==> config.mk <==
export PLATFORM = ihp-sg13g2
export DESIGN_NAME = inst_trace_buffer
export DESIGN_NICKNAME = d
export VERILOG_FILES = /design/src/rtl/inst_trace_buffer.sv
export SDC_FILE = /design/constraint.sdc
export NUM_CORES = 1
export LEC_CHECK = 0
export BUFFER_PORTS_ARGS = -buffer_cell sg13g2_buf_2
export CORE_ASPECT_RATIO = 1.25
export CORE_UTILIZATION = 50
export CTS_BUF_LIST = sg13g2_buf_4 sg13g2_buf_8
export DETAILED_ROUTE_END_ITERATION = 8
export PLACE_DENSITY = 0.73
export RECOVER_POWER = 50
export SETUP_SLACK_MARGIN = 0.5
export SYNTH_ARGS = -nofsm -noshare
export SYNTH_HDL_FRONTEND = slang
export SYNTH_SLANG_ARGS = --single-unit
==> constraint.sdc <==
create_clock -name clk -period 1.8 [get_ports clk]
set_input_delay 0.36 -clock clk [delete_from_list [all_inputs] [get_ports clk]]
set_output_delay 0.36 -clock clk [all_outputs]
set_load 0.005 [all_outputs]
==> src/rtl/inst_trace_buffer.sv <==
// Retired-instruction trace buffer: circular capture with stop/overwrite modes,
// masked-match trigger with post-trigger freeze, and a decoded valid/ready drain.
module inst_trace_buffer #(
  parameter int DEPTH     = 16,
  parameter int PC_W      = 32,
  parameter int STAMP_W   = 16,
  parameter int WRAP      = 0,
  parameter int POST_TRIG = 4
) (
  input  logic                       clk,
  input  logic                       rst_n,
  input  logic                       in_valid,
  input  logic [31:0]                in_inst,
  input  logic [PC_W-1:0]            in_pc,
  input  logic                       arm,
  input  logic [31:0]                trig_mask,
  input  logic [31:0]                trig_match,
  output logic                       out_valid,
  input  logic                       out_ready,
  output logic [31:0]                out_inst,
  output logic [PC_W-1:0]            out_pc,
  output logic [STAMP_W-1:0]         out_stamp,
  output logic [2:0]                 out_class,
  output logic [5:0]                 out_opcode,
  output logic [4:0]                 out_rs,
  output logic [4:0]                 out_rt,
  output logic [4:0]                 out_rd,
  output logic [4:0]                 out_shamt,
  output logic [5:0]                 out_funct,
  output logic [31:0]                out_imm,
  output logic [25:0]                out_jidx,
  output logic [$clog2(DEPTH+1)-1:0] count,
  output logic [15:0]                dropped,
  output logic [1:0]                 state
);

  localparam int AW = $clog2(DEPTH);
  localparam int CW = $clog2(DEPTH + 1);
  localparam int PW = (POST_TRIG > 0) ? $clog2(POST_TRIG + 1) : 1;

  typedef enum logic [1:0] {
    ST_IDLE    = 2'd0,
    ST_CAPTURE = 2'd1,
    ST_POST    = 2'd2,
    ST_FROZEN  = 2'd3
  } state_t;

  state_t             r_state;
  logic [AW-1:0]      r_wptr;
  logic [AW-1:0]      r_rptr;
  logic [CW-1:0]      r_count;
  logic [15:0]        r_dropped;
  logic [STAMP_W-1:0] r_stamp;
  logic [PW-1:0]      r_post;

  logic [31:0]        r_mem_inst  [DEPTH];
  logic [PC_W-1:0]    r_mem_pc    [DEPTH];
  logic [STAMP_W-1:0] r_mem_stamp [DEPTH];

  logic w_capturing;
  logic w_push;
  logic w_pop;
  logic w_full;
  logic w_empty;
  logic w_write;
  logic w_drop;
  logic w_rd_adv;
  logic w_trig;
  logic w_post_done;

  logic [31:0]        w_head_inst;
  logic [PC_W-1:0]    w_head_pc;
  logic [STAMP_W-1:0] w_head_stamp;

  function automatic logic [2:0] f_class(input logic [31:0] inst);
    logic [2:0] cls;
    if (inst == 32'd0) begin
      cls = 3'd0;
    end else begin
      case (inst[31:26])
        6'd0:       cls = 3'd1;
        6'd1:       cls = 3'd2;
        6'd2, 6'd3: cls = 3'd3;
        default:    cls = 3'd4;
      endcase
    end
    return cls;
  endfunction

  // andi/ori/xori take a zero-extended immediate; everything else sign-extends
  function automatic logic [31:0] f_imm(input logic [31:0] inst);
    logic [31:0] imm;
    case (inst[31:26])
      6'h0C, 6'h0D, 6'h0E: imm = {16'd0, inst[15:0]};
      default:             imm = {{16{inst[15]}}, inst[15:0]};
    endcase
    return imm;
  endfunction

  assign w_capturing = (r_state == ST_CAPTURE) || (r_state == ST_POST);
  assign w_push      = in_valid && w_capturing && !arm;
  assign w_empty     = (r_count == CW'(0));
  assign w_full      = (r_count == CW'(DEPTH));
  assign w_pop       = !w_empty && out_ready;
  assign w_write     = w_push && (!w_full || w_pop || (WRAP != 0));
  assign w_drop      = w_push && w_full && !w_pop && (WRAP == 0);
  // An overwriting push and a pop share a single read-pointer advance
  assign w_rd_adv    = w_pop || (w_push && w_full && (WRAP != 0));
  assign w_trig      = w_write && (r_state == ST_CAPTURE) &&
                       (((in_inst ^ trig_match) & trig_mask) == 32'd0);
  assign w_post_done = (r_post == PW'(1));

  // Control state, pointers, occupancy, drop counter, stamp and post counter
  always_ff @(posedge clk or negedge rst_n) begin
    if (!rst_n) begin
      r_state   <= ST_IDLE;
      r_wptr    <= '0;
      r_rptr    <= '0;
      r_count   <= '0;
      r_dropped <= 16'd0;
      r_stamp   <= '0;
      r_post    <= '0;
    end else if (arm) begin
      r_state   <= ST_CAPTURE;
      r_wptr    <= '0;
      r_rptr    <= '0;
      r_count   <= '0;
      r_dropped <= 16'd0;
      r_stamp   <= '0;
      r_post    <= '0;
    end else begin
      r_stamp <= r_stamp + STAMP_W'(1);
      if (w_write) begin
        r_wptr <= r_wptr + AW'(1);
      end
      if (w_rd_adv) begin
        r_rptr <= r_rptr + AW'(1);
      end
      case ({w_write, w_rd_adv})
        2'b10:   r_count <= r_count + CW'(1);
        2'b01:   r_count <= r_count - CW'(1);
        default: r_count <= r_count;
      endcase
      if (w_drop && (r_dropped != 16'hFFFF)) begin
        r_dropped <= r_dropped + 16'd1;
      end
      case (r_state)
        ST_CAPTURE: begin
          if (w_trig) begin
            if (POST_TRIG == 0) begin
              r_state <= ST_FROZEN;
            end else begin
              r_state <= ST_POST;
              r_post  <= PW'(POST_TRIG);
            end
          end
        end
        ST_POST: begin
          if (w_write) begin
            r_post <= r_post - PW'(1);
            if (w_post_done) begin
              r_state <= ST_FROZEN;
            end
          end
        end
        default: r_state <= r_state;
      endcase
    end
  end

  // Entry storage; contents are left unreset since pointers gate visibility
  always_ff @(posedge clk) begin
    if (w_write) begin
      r_mem_inst[r_wptr]  <= in_inst;
      r_mem_pc[r_wptr]    <= in_pc;
      r_mem_stamp[r_wptr] <= r_stamp;
    end
  end

  assign w_head_inst  = w_empty ? 32'd0 : r_mem_inst[r_rptr];
  assign w_head_pc    = w_empty ? '0    : r_mem_pc[r_rptr];
  assign w_head_stamp = w_empty ? '0    : r_mem_stamp[r_rptr];

  // Show-ahead head view with combinational decode
  always_comb begin
    out_inst   = w_head_inst;
    out_pc     = w_head_pc;
    out_stamp  = w_head_stamp;
    out_class  = f_class(w_head_inst);
    out_opcode = w_head_inst[31:26];
    out_rs     = w_head_inst[25:21];
    out_rt     = w_head_inst[20:16];
    out_rd     = w_head_inst[15:11];
    out_shamt  = w_head_inst[10:6];
    out_funct  = w_head_inst[5:0];
    out_imm    = f_imm(w_head_inst);
    out_jidx   = w_head_inst[25:0];
  end

  assign out_valid = !w_empty;
  assign count     = r_count;
  assign dropped   = r_dropped;
  assign state     = r_state;

endmodule

Yosys cells after proc, flatten, opt, wreduce, memory -nomap -nowiden
Memory sizes are Yosys's and may differ from the RTL's.
Cells that the tools add are included.
- register bits after elaboration: 50
- memory bits (writable): 1280
- input bits: 133
- output and inout port bits: 197
- memories: 3
- add/subtract/negate cells: 7
- equality and inequality tests: 16
- mux-type cells: 26
- bitwise logic cells: 2
- reduce and logical (&&, ||, !) cells: 28
- memories (memory ; words ; width ; rd ports ; clocked after memory_dff ; wr ports ; RTL line ; RTL):
    r_mem_inst ; 16 ; 32 ; 1 ; 0 ; 1 ; 56 ; logic [31:0] r_mem_inst [DEPTH];
    r_mem_pc ; 16 ; 32 ; 1 ; 0 ; 1 ; 57 ; logic [PC_W-1:0] r_mem_pc [DEPTH];
    r_mem_stamp ; 16 ; 16 ; 1 ; 0 ; 1 ; 58 ; logic [STAMP_W-1:0] r_mem_stamp [DEPTH];
- operators with widths (cell ; count):
    $mux W32 ; 3
    $logic_not A32 Y1 ; 2
    $mux W16 ; 4
    $add A16 B1 Y16 const B ; 2
    $and A32 B32 Y32 ; 1
    $xor A32 B32 Y32 ; 1
    $eq A6 B4 Y1 const B ; 3
    $mux W4 ; 4
    $ne A16 B16 Y1 const B ; 1
    $eq A6 B2 Y1 const B ; 2
    $mux W3 ; 4
    $pmux W5 S2 ; 1
    $logic_and A1 B1 Y1 ; 9
    $ne A3 B3 Y1 const B ; 3
    $pmux W3 S3 ; 1
    $add A4 B1 Y4 const B ; 2
    $mux W2 ; 4
    $eq A6 B1 Y1 const B ; 1
    $logic_not A6 Y1 ; 1
    $pmux W3 S2 ; 1
    $reduce_bool A2 Y1 ; 3
    $reduce_bool A3 Y1 ; 2
    $add A5 B1 Y5 const B ; 1
    $eq A5 B5 Y1 const B ; 1
    15 further kinds ; 22

Logic depth before layout (Yosys ltp)
Gate-level depths: netlist of run 1.
- depth in word-level cells: 10
- mapped depth: 15

Least setup slack after synthesis of run 1
Ideal clock, no wire load.
- path type: register to output
- start point: reg r_rptr[0]
- end point: out out_imm[17]
- arrival time: 1658 ps
- path slack: -218 ps
- cell stages (with the launch flop): 12
- buffers on the path: 5
- path through: dfrbpq_1 buf_2 buf_8 buf_2 mux4_1 mux4_1 and2_1 buf_1 o21ai_1 nor2_1 a21oi_1 buf_1
- longest elaborated chain between the ends: 5
- elaborated cells between the ends (all ways): 7
- classes of those cells: eq/ne (3); mux (2); reduce/logical (1); memory (1)
- ends and longest elaborated chain (item ; RTL line ; RTL):
    from (decl) ; 50 ; logic [AW-1:0] r_rptr;
    from (signal assigned) ; 137 ; r_rptr <= r_rptr + AW'(1);
    $mem_v2 Z16 W32 * ; - ;
    $mux W32 * ; 180 ; assign w_head_inst = w_empty ? 32'd0 : r_mem_inst[r_rptr];
    net out_inst[29] ; 20 ; output logic [31:0] out_inst,
    $eq A6 B4 Y1 ; 93 ; case (inst[31:26])
    $reduce_or A3 Y1 * ; 93 ;
    $mux W32 * ; 93 ;
    to (decl) ; 30 ; output logic [31:0] out_imm,
Mark *: on every way through the listed nets, which the timed path passes. The rest lies on a longest branch.

Final worst setup path of run 1
- start point: reg r_rptr[1]
- end point: out out_class[0]
- longest elaborated chain between the ends: 6
- elaborated cells between the ends (all ways): 10
- classes of those cells: eq/ne (3); mux (3); reduce/logical (3); memory (1)
- ends and longest elaborated chain (item ; RTL line ; RTL):
    $mem_v2 Z16 W32 * ; - ;
    $mux W32 * ; 180 ;
    $eq A6 B2 Y1 ; 80 ; case (inst[31:26])
    $reduce_or A2 Y1 ; 80 ;
    $pmux W3 S3 ; 80 ;
    $mux W3 * ; 77 ; if (inst == 32'd0) begin
    to (decl) ; 23 ; output logic [2:0] out_class,
Every way passes the cells marked *; elsewhere a longest branch is shown, timed or not.

==> results of run 1 <==
[flip-flops by register name, indices dropped and copies added, names as in the netlist]
register	count
r_mem_pc	512
r_rptr	4
count	5
r_mem_stamp	256
r_post	3
r_stamp	16
r_mem_inst	512
state	2
dropped	16
r_wptr	4
[report_power, final]
group	internal, W	total (W)	switching [W]
registers	0.0436	0.0445	0.000957
clock network	0.00914	0.0167	0.00754
logic	0.0139	0.0218	0.00791
[cell usage after synthesis, drive strengths merged]
master | instances | area [um^2]
a21o | 5 | 63.5
a21oi | 21 | 191
a221oi | 11 | 160
a22oi | 32 | 347
and2 | 66 | 599
and3 | 6 | 76.2
and4 | 9 | 131
buf | 561 | 6270
dfrbpq | 1330 | 65200
inv | 24 | 140
mux2 | 1291 | 23400
mux4 | 346 | 13200
nand2 | 86 | 631
nand2b | 37 | 336
nand3 | 28 | 254
nand3b | 4 | 50.8
nand4 | 13 | 142
nor2 | 100 | 729
nor2b | 5 | 45.4
nor3 | 21 | 191
nor4 | 12 | 152
o21ai | 70 | 635
or2 | 15 | 136
or3 | 2 | 25.4
or4 | 2 | 29.0
tiehi | 1 | 7.26
xnor2 | 18 | 261
xor2 | 55 | 798
[worst max-delay path: cells and delay by family, from the launching register on]
kind	cells	cell delay, ns
buf+inv	7	0.67
simple gates	4	0.48
compound gates	1	0.17
flops	1	0.21
mux	2	0.35
[timing repair]
item,CTS,global route
cloned,0,0
hold buffers,12,16
setup endpoints to repair,1499,1515
setup buffers,48,33
endpoints found under the hold margin,20,28
pin swaps,55,37
gates resized for setup,442,81
[through the flow]
step,area [um^2],power [W]
CTS,139000,0.0822
finish,140000,0.0830
global placement,130000,0.0625
global route,140000,0.0855
detailed placement,130000,0.0627
floorplan,124000,0.0569
[worst max-delay path by stage]
stage | startpoint | to | slack (ns) | depth (start not counted)
after floorplan | r_rptr[0] | out_imm[17] | 0.10 | 9
after global placement | r_rptr[3] | out_class[0] | -0.49 | 11
after detailed placement | r_rptr[3] | out_class[0] | -0.81 | 13
after CTS | r_rptr[1] | out_class[0] | -0.92 | 11
after global routing | r_rptr[1] | out_class[0] | -1.11 | 11
final | r_rptr[1] | out_class[0] | -0.92 | 14
[logic make-up after synthesis]
| family | synth area share (%) |
|---|---|
| buffers and inverters | 5.62 |
| xor gates and xnor gates | 0.928 |
| other | 0.00636 |
| DFF | 57.1 |
| and+or+nand+nor | 3.09 |
| muxes | 32.1 |
| AOI/OAI and AO/OA | 1.22 |
[layout make-up]
class,count,area share [%]
sequential,1330,46.6
timing repair buffer,1308,12.2
clock buffer,223,3.76
clock inverter,2,0.0130
tie,1280,6.65
multi-input combinational,2255,30.7
inverter,24,0.125
[routing by layer]
| layer | routed length, um | vias to the layer above | part of all wire [%] | global-route usage (%) |
|---|---|---|---|---|
| Metal2 | 123000 | 17600 | 54 | 26.3 |
| Metal1 | - | 19700 | - | - |
| Metal3 | 101000 | 466 | 45 | 17.8 |
| Metal4 | 3040 | 2 | 1.3 | 0.0484 |
| Metal5 | 32 | - | 0.014 | 0 |
==> flow_summary.ini, run 1 <==
[floorplanning]
die_x_um = 462
start_util_pct = 50.6
ios = 330
die-area_um2 = 263000
rows = 140
core_area_um2 = 226000
die_h_um = 569
n_tap_cell = 0

[final_layout]
antenna_cells = 0
final_cell_mix = dfrbpq_1 (1,325), mux2_1 (1,291), tiehi (1,280), buf_1 (463), buf_2 (450)
areaGrowthSynthToFinish_pct = 22.4
final_common_cell = dfrbpq_1
fin_cells = 6422
final_layout_size_suffix_gt1_share_pct = 17.3
nNetsFinal = 6548
multiInputGateArea_um2 = 42800
fillerInstances = 10200
fin_util_pct = 61.9
register_area_um2 = 65200

[worst_hold_path]
worst_hold_path_type = input port to flop
min_to = r_mem_inst[10][10]
worstHoldPathCells = 2
min_from = in_inst[10]

[grt]
antenna_found_initial = 2
grt_pass1_vias = 41400
grt_pass1_wl_um = 333000
grt_start_max_net_pins = 17
grt_remaining_overflow = 0
grt_use_total_pct = 10.9

[worst_setup_path]
r2r-start = count[2]
cp_cell_sequence = buf_16 > buf_16 > buf_1 > buf_8 > buf_16 > mux4_1 > mux2_1 > nand2_2 > nand2_2 > nor4_2 > buf_2 > and4_2 > a221oi_1 > buf_2
critPathMaxStageDelay_ns = 0.24
r2r_end = r_mem_pc[0][5]
worstPathRequired_ns = 1.44
reg2reg_slack_ns = -0.16
end_kind = output port
critPathSlowestCell = and4_2
startpoint_type = flop
critPathMaxFanout = 6
critPathMostFrequentCell = buf_16
crit_type = flop to output port
arrival_ns = 2.36
reg2reg_depth = 12

[logic_synthesis]
yosys_warnings = 1
netlist_area_um2 = 114000
syn_inst = 4171
avgSynthCellArea_um2 = 27.4
yosys_register_bits = 1330
ys_types = 37
seq_area_frac_synth_pct = 57.1

[routing]
drc = 0
dr.pass1.iters = 5
ant_nets = 0
vias = 37800
post_drt_via_cell_ratio = 5.89
wl_per_cell_um = 35.4
wl_um = 227000
drtIter0Drc = 1626

[sta]
worst_slew_pin_slew_ns = 0.376
fin_skew_ns = 0.0232
clock.fmax_mhz = 368
worst_slack_ns = -0.920
rsz0062_at_grt = true
drv_fanout = 1
hold_viol = 0
slew_viol_final = 0
slew_headroom_pct = 85.0
setup_viol = 785
tns_ns = -98.84
min_period_ns = 2.72
post-route-period-util_pct = 151
whs_ns = 0.0973

[status]
status = finished, violations left
violations = max-fanout violations, negative setup slack

[power]
powerDensity_nw_per_um2 = 594
irDropWorstVdd_v = 0.0107
leakagePower_nw = 6480

[place]
post-place-ws_ns = -0.805
routabilityCongestion = 0.578
port_buffers = 329
dpl.cell_count = 6088
hpwl_um = 170000

[cts]
cts_tree = done
clockRootBuffer = buf_8
numClockSinks = 1330
clk_pin_slew_ns = 0.03
cts_buffers = 216
ctsLongestPathBuffers = 4
clk_latency_ns = 0.49
h-tree-depth = 5

[run]
cap_violations = 0
(Power assumes the default switching activity.)
==> inputs of run 2 (changes only) <==
==> constraint.sdc (replaced) <==
create_clock -name clk -period 1.8 [get_ports clk]
set_input_delay 0.36 -clock clk [delete_from_list [all_inputs] [get_ports clk]]
set_output_delay 0.36 -clock clk [all_outputs]
set_load 0.02 [all_outputs]
==> run 2 against run 1 <==
Non-clock buffer count increased by 136. Via count grew 3.7%. Critical path type unchanged. The run still ends with max-fanout violations, negative setup slack unresolved. Largest cell class unchanged. Critical endpoint unchanged. Maximum frequency is 3.2% higher.
==> flow_summary.ini, run 2 (synthesis gave the netlist of run 1 again) <==
[status]
status = finished, violations left
violations = max-fanout violations, negative setup slack

[grt]
grt_remaining_overflow = 0
antenna_found_initial = 0
grt_start_max_net_pins = 17
grt_pass1_vias = 41100
grt_use_total_pct = 10.9
grt_pass1_wl_um = 334000

[floorplanning]
die_x_um = 462
n_tap_cell = 0
die-area_um2 = 263000
rows = 140
ios = 330
start_util_pct = 50.6
die_h_um = 569
core_area_um2 = 226000

[worst_setup_path]
critPathMaxStageDelay_ns = 0.23
end_kind = output port
critPathSlowestCell = and4_2
worstPathRequired_ns = 1.44
crit_type = flop to output port
crit_path_start = r_rptr[1]
critPathMaxFanout = 4
cp_cell_sequence = buf_1 > buf_8 > buf_8 > mux4_1 > mux2_1 > o21ai_1 > nor2_2 > nor4_2 > buf_2 > and4_2 > a221oi_1 > buf_2
arrival_ns = 2.28
r2r-start = count[1]
startpoint_type = flop

[final_layout]
antenna_cells = 0
final_common_cell = dfrbpq_1
final_layout_size_suffix_gt1_share_pct = 19.7
areaGrowthSynthToFinish_pct = 30.5
reg_top3 = r_mem_inst (512), r_mem_pc (512), r_mem_stamp (256)
nNetsFinal = 6684
final_cell_mix = dfrbpq_1 (1,320), mux2_1 (1,290), tiehi (1,280), buf_8 (545), buf_1 (530)

[cts]
ctsLongestPathBuffers = 4
numClockSinks = 1330
h-tree-depth = 5
clockRootBuffer = buf_8
cts_buffers = 216
cts_tree = done
clk_pin_slew_ns = 0.03
clk_latency_ns = 0.50

[sta]
slew_viol_final = 0
min_period_ns = 2.64
setup_viol = 1423
worst_slack_ns = -0.837
hold_viol = 0
post-route-period-util_pct = 147
worst_slew_pin_slew_ns = 0.395
slew_headroom_pct = 84.2
clock.fmax_mhz = 379
fin_skew_ns = 0.0169
rsz0062_at_grt = true
drv_fanout = 1

[routing]
vias = 39200
post_drt_via_cell_ratio = 5.98
ant_nets = 0
drc = 0
wl_um = 236000
dr.pass1.iters = 5
wl_per_cell_um = 36.0
drtIter0Drc = 1993

[run]
cap_violations = 0

[power]
p_comb_share_pct = 32.0
p_int_w = 0.0710
irDropWorstVdd_v = 0.0251
switching_power_w = 0.0190
leakagePower_nw = 6220
powerDensity_nw_per_um2 = 604
pwr-share-clk_pct = 18.5
power_w = 0.0900
seqPwrFrac_pct = 49.5
p_sw_share_pct = 21.1

[place]
routabilityCongestion = 0.555
port_buffers = 329
post-place-ws_ns = -0.520
hpwl_um = 170000

[worst_hold_path]
worst_hold_path_type = input port to flop
min_from = in_pc[19]
-- run 2: changes by cell type in the layout (fill, tap and decap cells not counted), sizes merged --
cell         delta
dlygate4sd3     -9
dlygate4sd2     +1
inv             -1
buf           +144
-- run 2: worst paths after layout --
path | end | slack (ns) | depth (start not counted)
min | r_mem_pc[7][19] | 0.08 | 2
min in group asynchronous | dropped[3] | 0.32 | 1
min reg2reg | r_mem_stamp[5][9] | 0.28 | 2
max in group asynchronous | r_rptr[0] | 0.99 | 3
max reg2reg | r_mem_inst[5][18] | -0.30 | 16
max | out_class[0] | -0.84 | 12
-- run 2: what timing repair did --
action	CTS	global route
setup endpoints to repair	1503	1517
gates resized for setup	580	474
hold buffers	14	5
endpoints found under the hold margin	19	6
setup buffers	72	166
pin swaps	87	45
-- run 2: metrics by stage --
step | cell area (um^2) | TNS [ns] | instances | hold slack (ns) | utilization, %
final | 149000 | -250.69 | 6557 | 0.0811 | 66.0
after global routing | 149000 | -493.29 | 6557 | -0.0141 | 66.0
after detailed placement | 130000 | -25.70 | 6076 | 0.276 | 57.6
after floorplan | 125000 | -0.654 | 5450 | 0.262 | -
after global placement | 130000 | -22.78 | 6076 | 0.271 | 57.6
after CTS | 142000 | -93.61 | 6386 | 0.000993 | 62.8
-- run 2: critical path, delay by kind of cell, from the launching register on --
kind	cells	cell delay, ns
AOI/OAI and AO/OA	2	0.23
buffers and inverters	5	0.51
DFF	1	0.19
muxes	2	0.37
and+or+nand+nor	3	0.48
-- run 2: area by class of cell --
class	count	area, um^2
fillers	9364	76900
flip-flops and latches	1330	65200
clock inverters	1	18.1
multi-input cells	2255	43100
inverters	24	201
tie cells	1280	9290
repair buffers	1444	25900
clock buffers	223	5260
-- run 2: routing by layer --
metal / global-route usage [%] / vias to the layer above / routed length (um)
Metal1: - / 20000 / -
Metal2: 27.4 / 18600 / 132000
Metal3: 16.9 / 636 / 98200
Metal4: 0.270 / 6 / 5620
Metal5: 0 / - / 9
-- run 2: power groups by stage --
stage	sequential, W	combinational, W	clock, W
final	0.0445	0.0288	0.0167
after global routing	0.0447	0.0300	0.0178
after CTS	0.0445	0.0267	0.0167
after detailed placement	0.0449	0.0196	0
after global placement	0.0449	0.0195	0
after floorplan	0.0445	0.0150	0
==> inputs of run 3 (changes only) <==
--- a/config.mk
+++ b/config.mk
@@ -5,13 +5,15 @@
 export SDC_FILE = /design/constraint.sdc
 export NUM_CORES = 1
 export LEC_CHECK = 0
-export BUFFER_PORTS_ARGS = -buffer_cell sg13g2_buf_2
+export BUFFER_PORTS_ARGS = -buffer_cell sg13g2_buf_1
 export CORE_ASPECT_RATIO = 1.25
 export CORE_UTILIZATION = 50
 export CTS_BUF_LIST = sg13g2_buf_4 sg13g2_buf_8
 export DETAILED_ROUTE_END_ITERATION = 8
+export GPL_TIMING_DRIVEN = 0
 export PLACE_DENSITY = 0.73
 export RECOVER_POWER = 50
+export REMOVE_ABC_BUFFERS = 1
 export SETUP_SLACK_MARGIN = 0.5
 export SYNTH_ARGS = -nofsm -noshare
 export SYNTH_HDL_FRONTEND = slang
==> run 3 against run 2 <==
Via count down 2.6%. The flow still finishes with violations (max-fanout violations, negative setup slack). Critical path type unchanged. First-iteration DRC count down 2.2%. Highest routed layer unchanged. Critical endpoint unchanged. Die area unchanged. Design area down 9.1%. Power down 8.1%.
==> flow_summary.ini, run 3 (synthesis gave the netlist of run 1 again) <==
[routing]
vias = 38200
wl_metal3_um = 115000
metal2_length_um = 127000
dr.pass1.iters = 5
post_drt_via_cell_ratio = 6.20
drtIter0Drc = 1950
top_layer = Metal5
wl_um = 248000
drc = 0
ant_nets = 0
wl_per_cell_um = 40.2
wl_metal4_um = 5560

[cts]
cts_buffers = 216
clk_latency_ns = 0.49
clk_pin_slew_ns = 0.03
ctsLongestPathBuffers = 4
cts_tree = done
h-tree-depth = 5
numClockSinks = 1330
clockRootBuffer = buf_8

[worst_setup_path]
critPathMaxFanout = 8
worstPathRequired_ns = 1.44
cp_cell_sequence = buf_8 > buf_4 > buf_4 > buf_4 > mux4_1 > mux2_1 > nand2_1 > nand2_2 > nor4_2 > and4_1 > a221oi_1 > buf_2
critPathMostFrequentCell = buf_4
arrival_ns = 2.49
startpoint_type = flop
crit_type = flop to output port
crit_buf_inv = 5
end_kind = output port
cpLargestDelayFamily = simple AND/OR/NAND/NOR gates
critPathSlowestCell = nor4_2
critPathMaxStageDelay_ns = 0.29

[grt]
antenna_found_initial = 6
grt_pass1_vias = 40500
grt_remaining_overflow = 0
grt_use_total_pct = 11.8
grt_start_max_net_pins = 17
grt_pass1_wl_um = 351000

[final_layout]
final_cell_mix = dfrbpq_1 (1,326), mux2_1 (1,289), tiehi (1,280), buf_1 (637), buf_8 (360)
areaGrowthSynthToFinish_pct = 18.6
nNetsFinal = 6281
reg_top3 = r_mem_inst (512), r_mem_pc (512), r_mem_stamp (256)
final_layout_size_suffix_gt1_share_pct = 11.5
final_common_cell = dfrbpq_1
fin_util_pct = 60.0
fin_cells = 6158
fillerInstances = 10400

[power]
pwr-share-clk_pct = 20.2
p_int_w = 0.0647
powerDensity_nw_per_um2 = 611
seqPwrFrac_pct = 53.8
p_comb_share_pct = 26.0
p_sw_share_pct = 21.8
irDropWorstVdd_v = 0.0151
leakagePower_nw = 6660
power_w = 0.0827
switching_power_w = 0.0180

[sta]
worst_slack_ns = -1.05
fin_skew_ns = 0.0150
drv_fanout = 2
setup_viol = 1408
min_period_ns = 2.85
clock.fmax_mhz = 351
slew_viol_final = 0
rsz0062_at_grt = true
post-route-period-util_pct = 158
hold_viol = 0
whs_ns = 0.103
slew_headroom_pct = 80.9
worst_slew_pin_slew_ns = 0.480

[status]
violations = max-fanout violations, negative setup slack
status = finished, violations left

[floorplanning]
start_util_pct = 50.6
die_x_um = 462
die_h_um = 569
core_area_um2 = 226000
ios = 330
n_tap_cell = 0
rows = 140
die-area_um2 = 263000

[worst_hold_path]
worst_hold_path_type = input port to flop

[place]
post-place-ws_ns = -2.38
routabilityCongestion = 0.543
hpwl_um = 183000
port_buffers = 329
dpl.cell_count = 5821

[run]
cap_violations = 0
==> run 3: layout make-up <==
| type | instances | area (um^2) | area share (%) |
|---|---|---|---|
| flip-flops and latches | 1330 | 65200 | 48.1 |
| clock buffers | 223 | 5260 | 3.88 |
| repair buffers | 1041 | 12600 | 9.33 |
| clock inverters | 1 | 18.1 | 0.0134 |
| inverters | 24 | 194 | 0.143 |
| multi-input cells | 2255 | 42800 | 31.6 |
| diodes | 4 | 21.8 | 0.0161 |
| tie cells | 1280 | 9290 | 6.86 |
==> run 3: path summary, 6_finish.rpt <==
path / slack, ns / end / startpoint / cells past startpoint
worst max-delay path: -1.05 / out_class[0] / r_rptr[3] / 12
worst min-delay path: 0.10 / r_mem_pc[1][30] / in_pc[30] / 2
worst max register to register: -0.76 / r_mem_inst[11][22] / count[1] / 13
worst min register to register: 0.28 / r_mem_stamp[0][9] / r_mem_stamp[0][9] / 2
max in group asynchronous: 0.48 / r_rptr[0] / rst_n / 5
min in group asynchronous: 0.37 / r_stamp[10] / rst_n / 2
==> run 3: per-stage QoR <==
step / instance area [um^2] / TNS [ns]
after global routing: 135000 / -680.20
after floorplan: 117000 / -3399.88
after detailed placement: 124000 / -1835.74
after CTS: 132000 / -776.67
final: 135000 / -506.66
after global placement: 120000 / -8522.01
==> run 3: timing repair <==
| item | 4_1_cts | 5_1_grt |
|---|---|---|
| hold buffers | 0 | 7 |
| setup buffers | 53 | 49 |
| hold endpoints to repair | 0 | 7 |
| pin swaps | 32 | 16 |
| resized for setup | 520 | 409 |
| endpoints found under the setup margin | 1501 | 1516 |
==> run 3: worst register-to-register path: cells and delay by family (launching register included) <==
kind	cells	stage delay, ns
and+or+nand+nor	6	0.58
muxes	1	0.21
buffers and inverters	6	1.46
DFF	1	0.21
==> run 3: power by group through the flow <==
stage | logic [W] | clock network [W] | registers, W
after floorplan | 0.0113 | 0 | 0.0450
after global placement | 0.0149 | 0 | 0.0452
after detailed placement | 0.0177 | 0 | 0.0449
after CTS | 0.0203 | 0.0167 | 0.0445
after global routing | 0.0226 | 0.0178 | 0.0447
final | 0.0215 | 0.0167 | 0.0445
==> run 3: per-layer routing <==
| metal | GRT usage [%] | vias to the layer above |
|---|---|---|
| Metal1 | - | 19200 |
| Metal2 | 27.4 | 18300 |
| Metal3 | 20.0 | 718 |
| Metal4 | 0.219 | 16 |
| Metal5 | 0 | - |
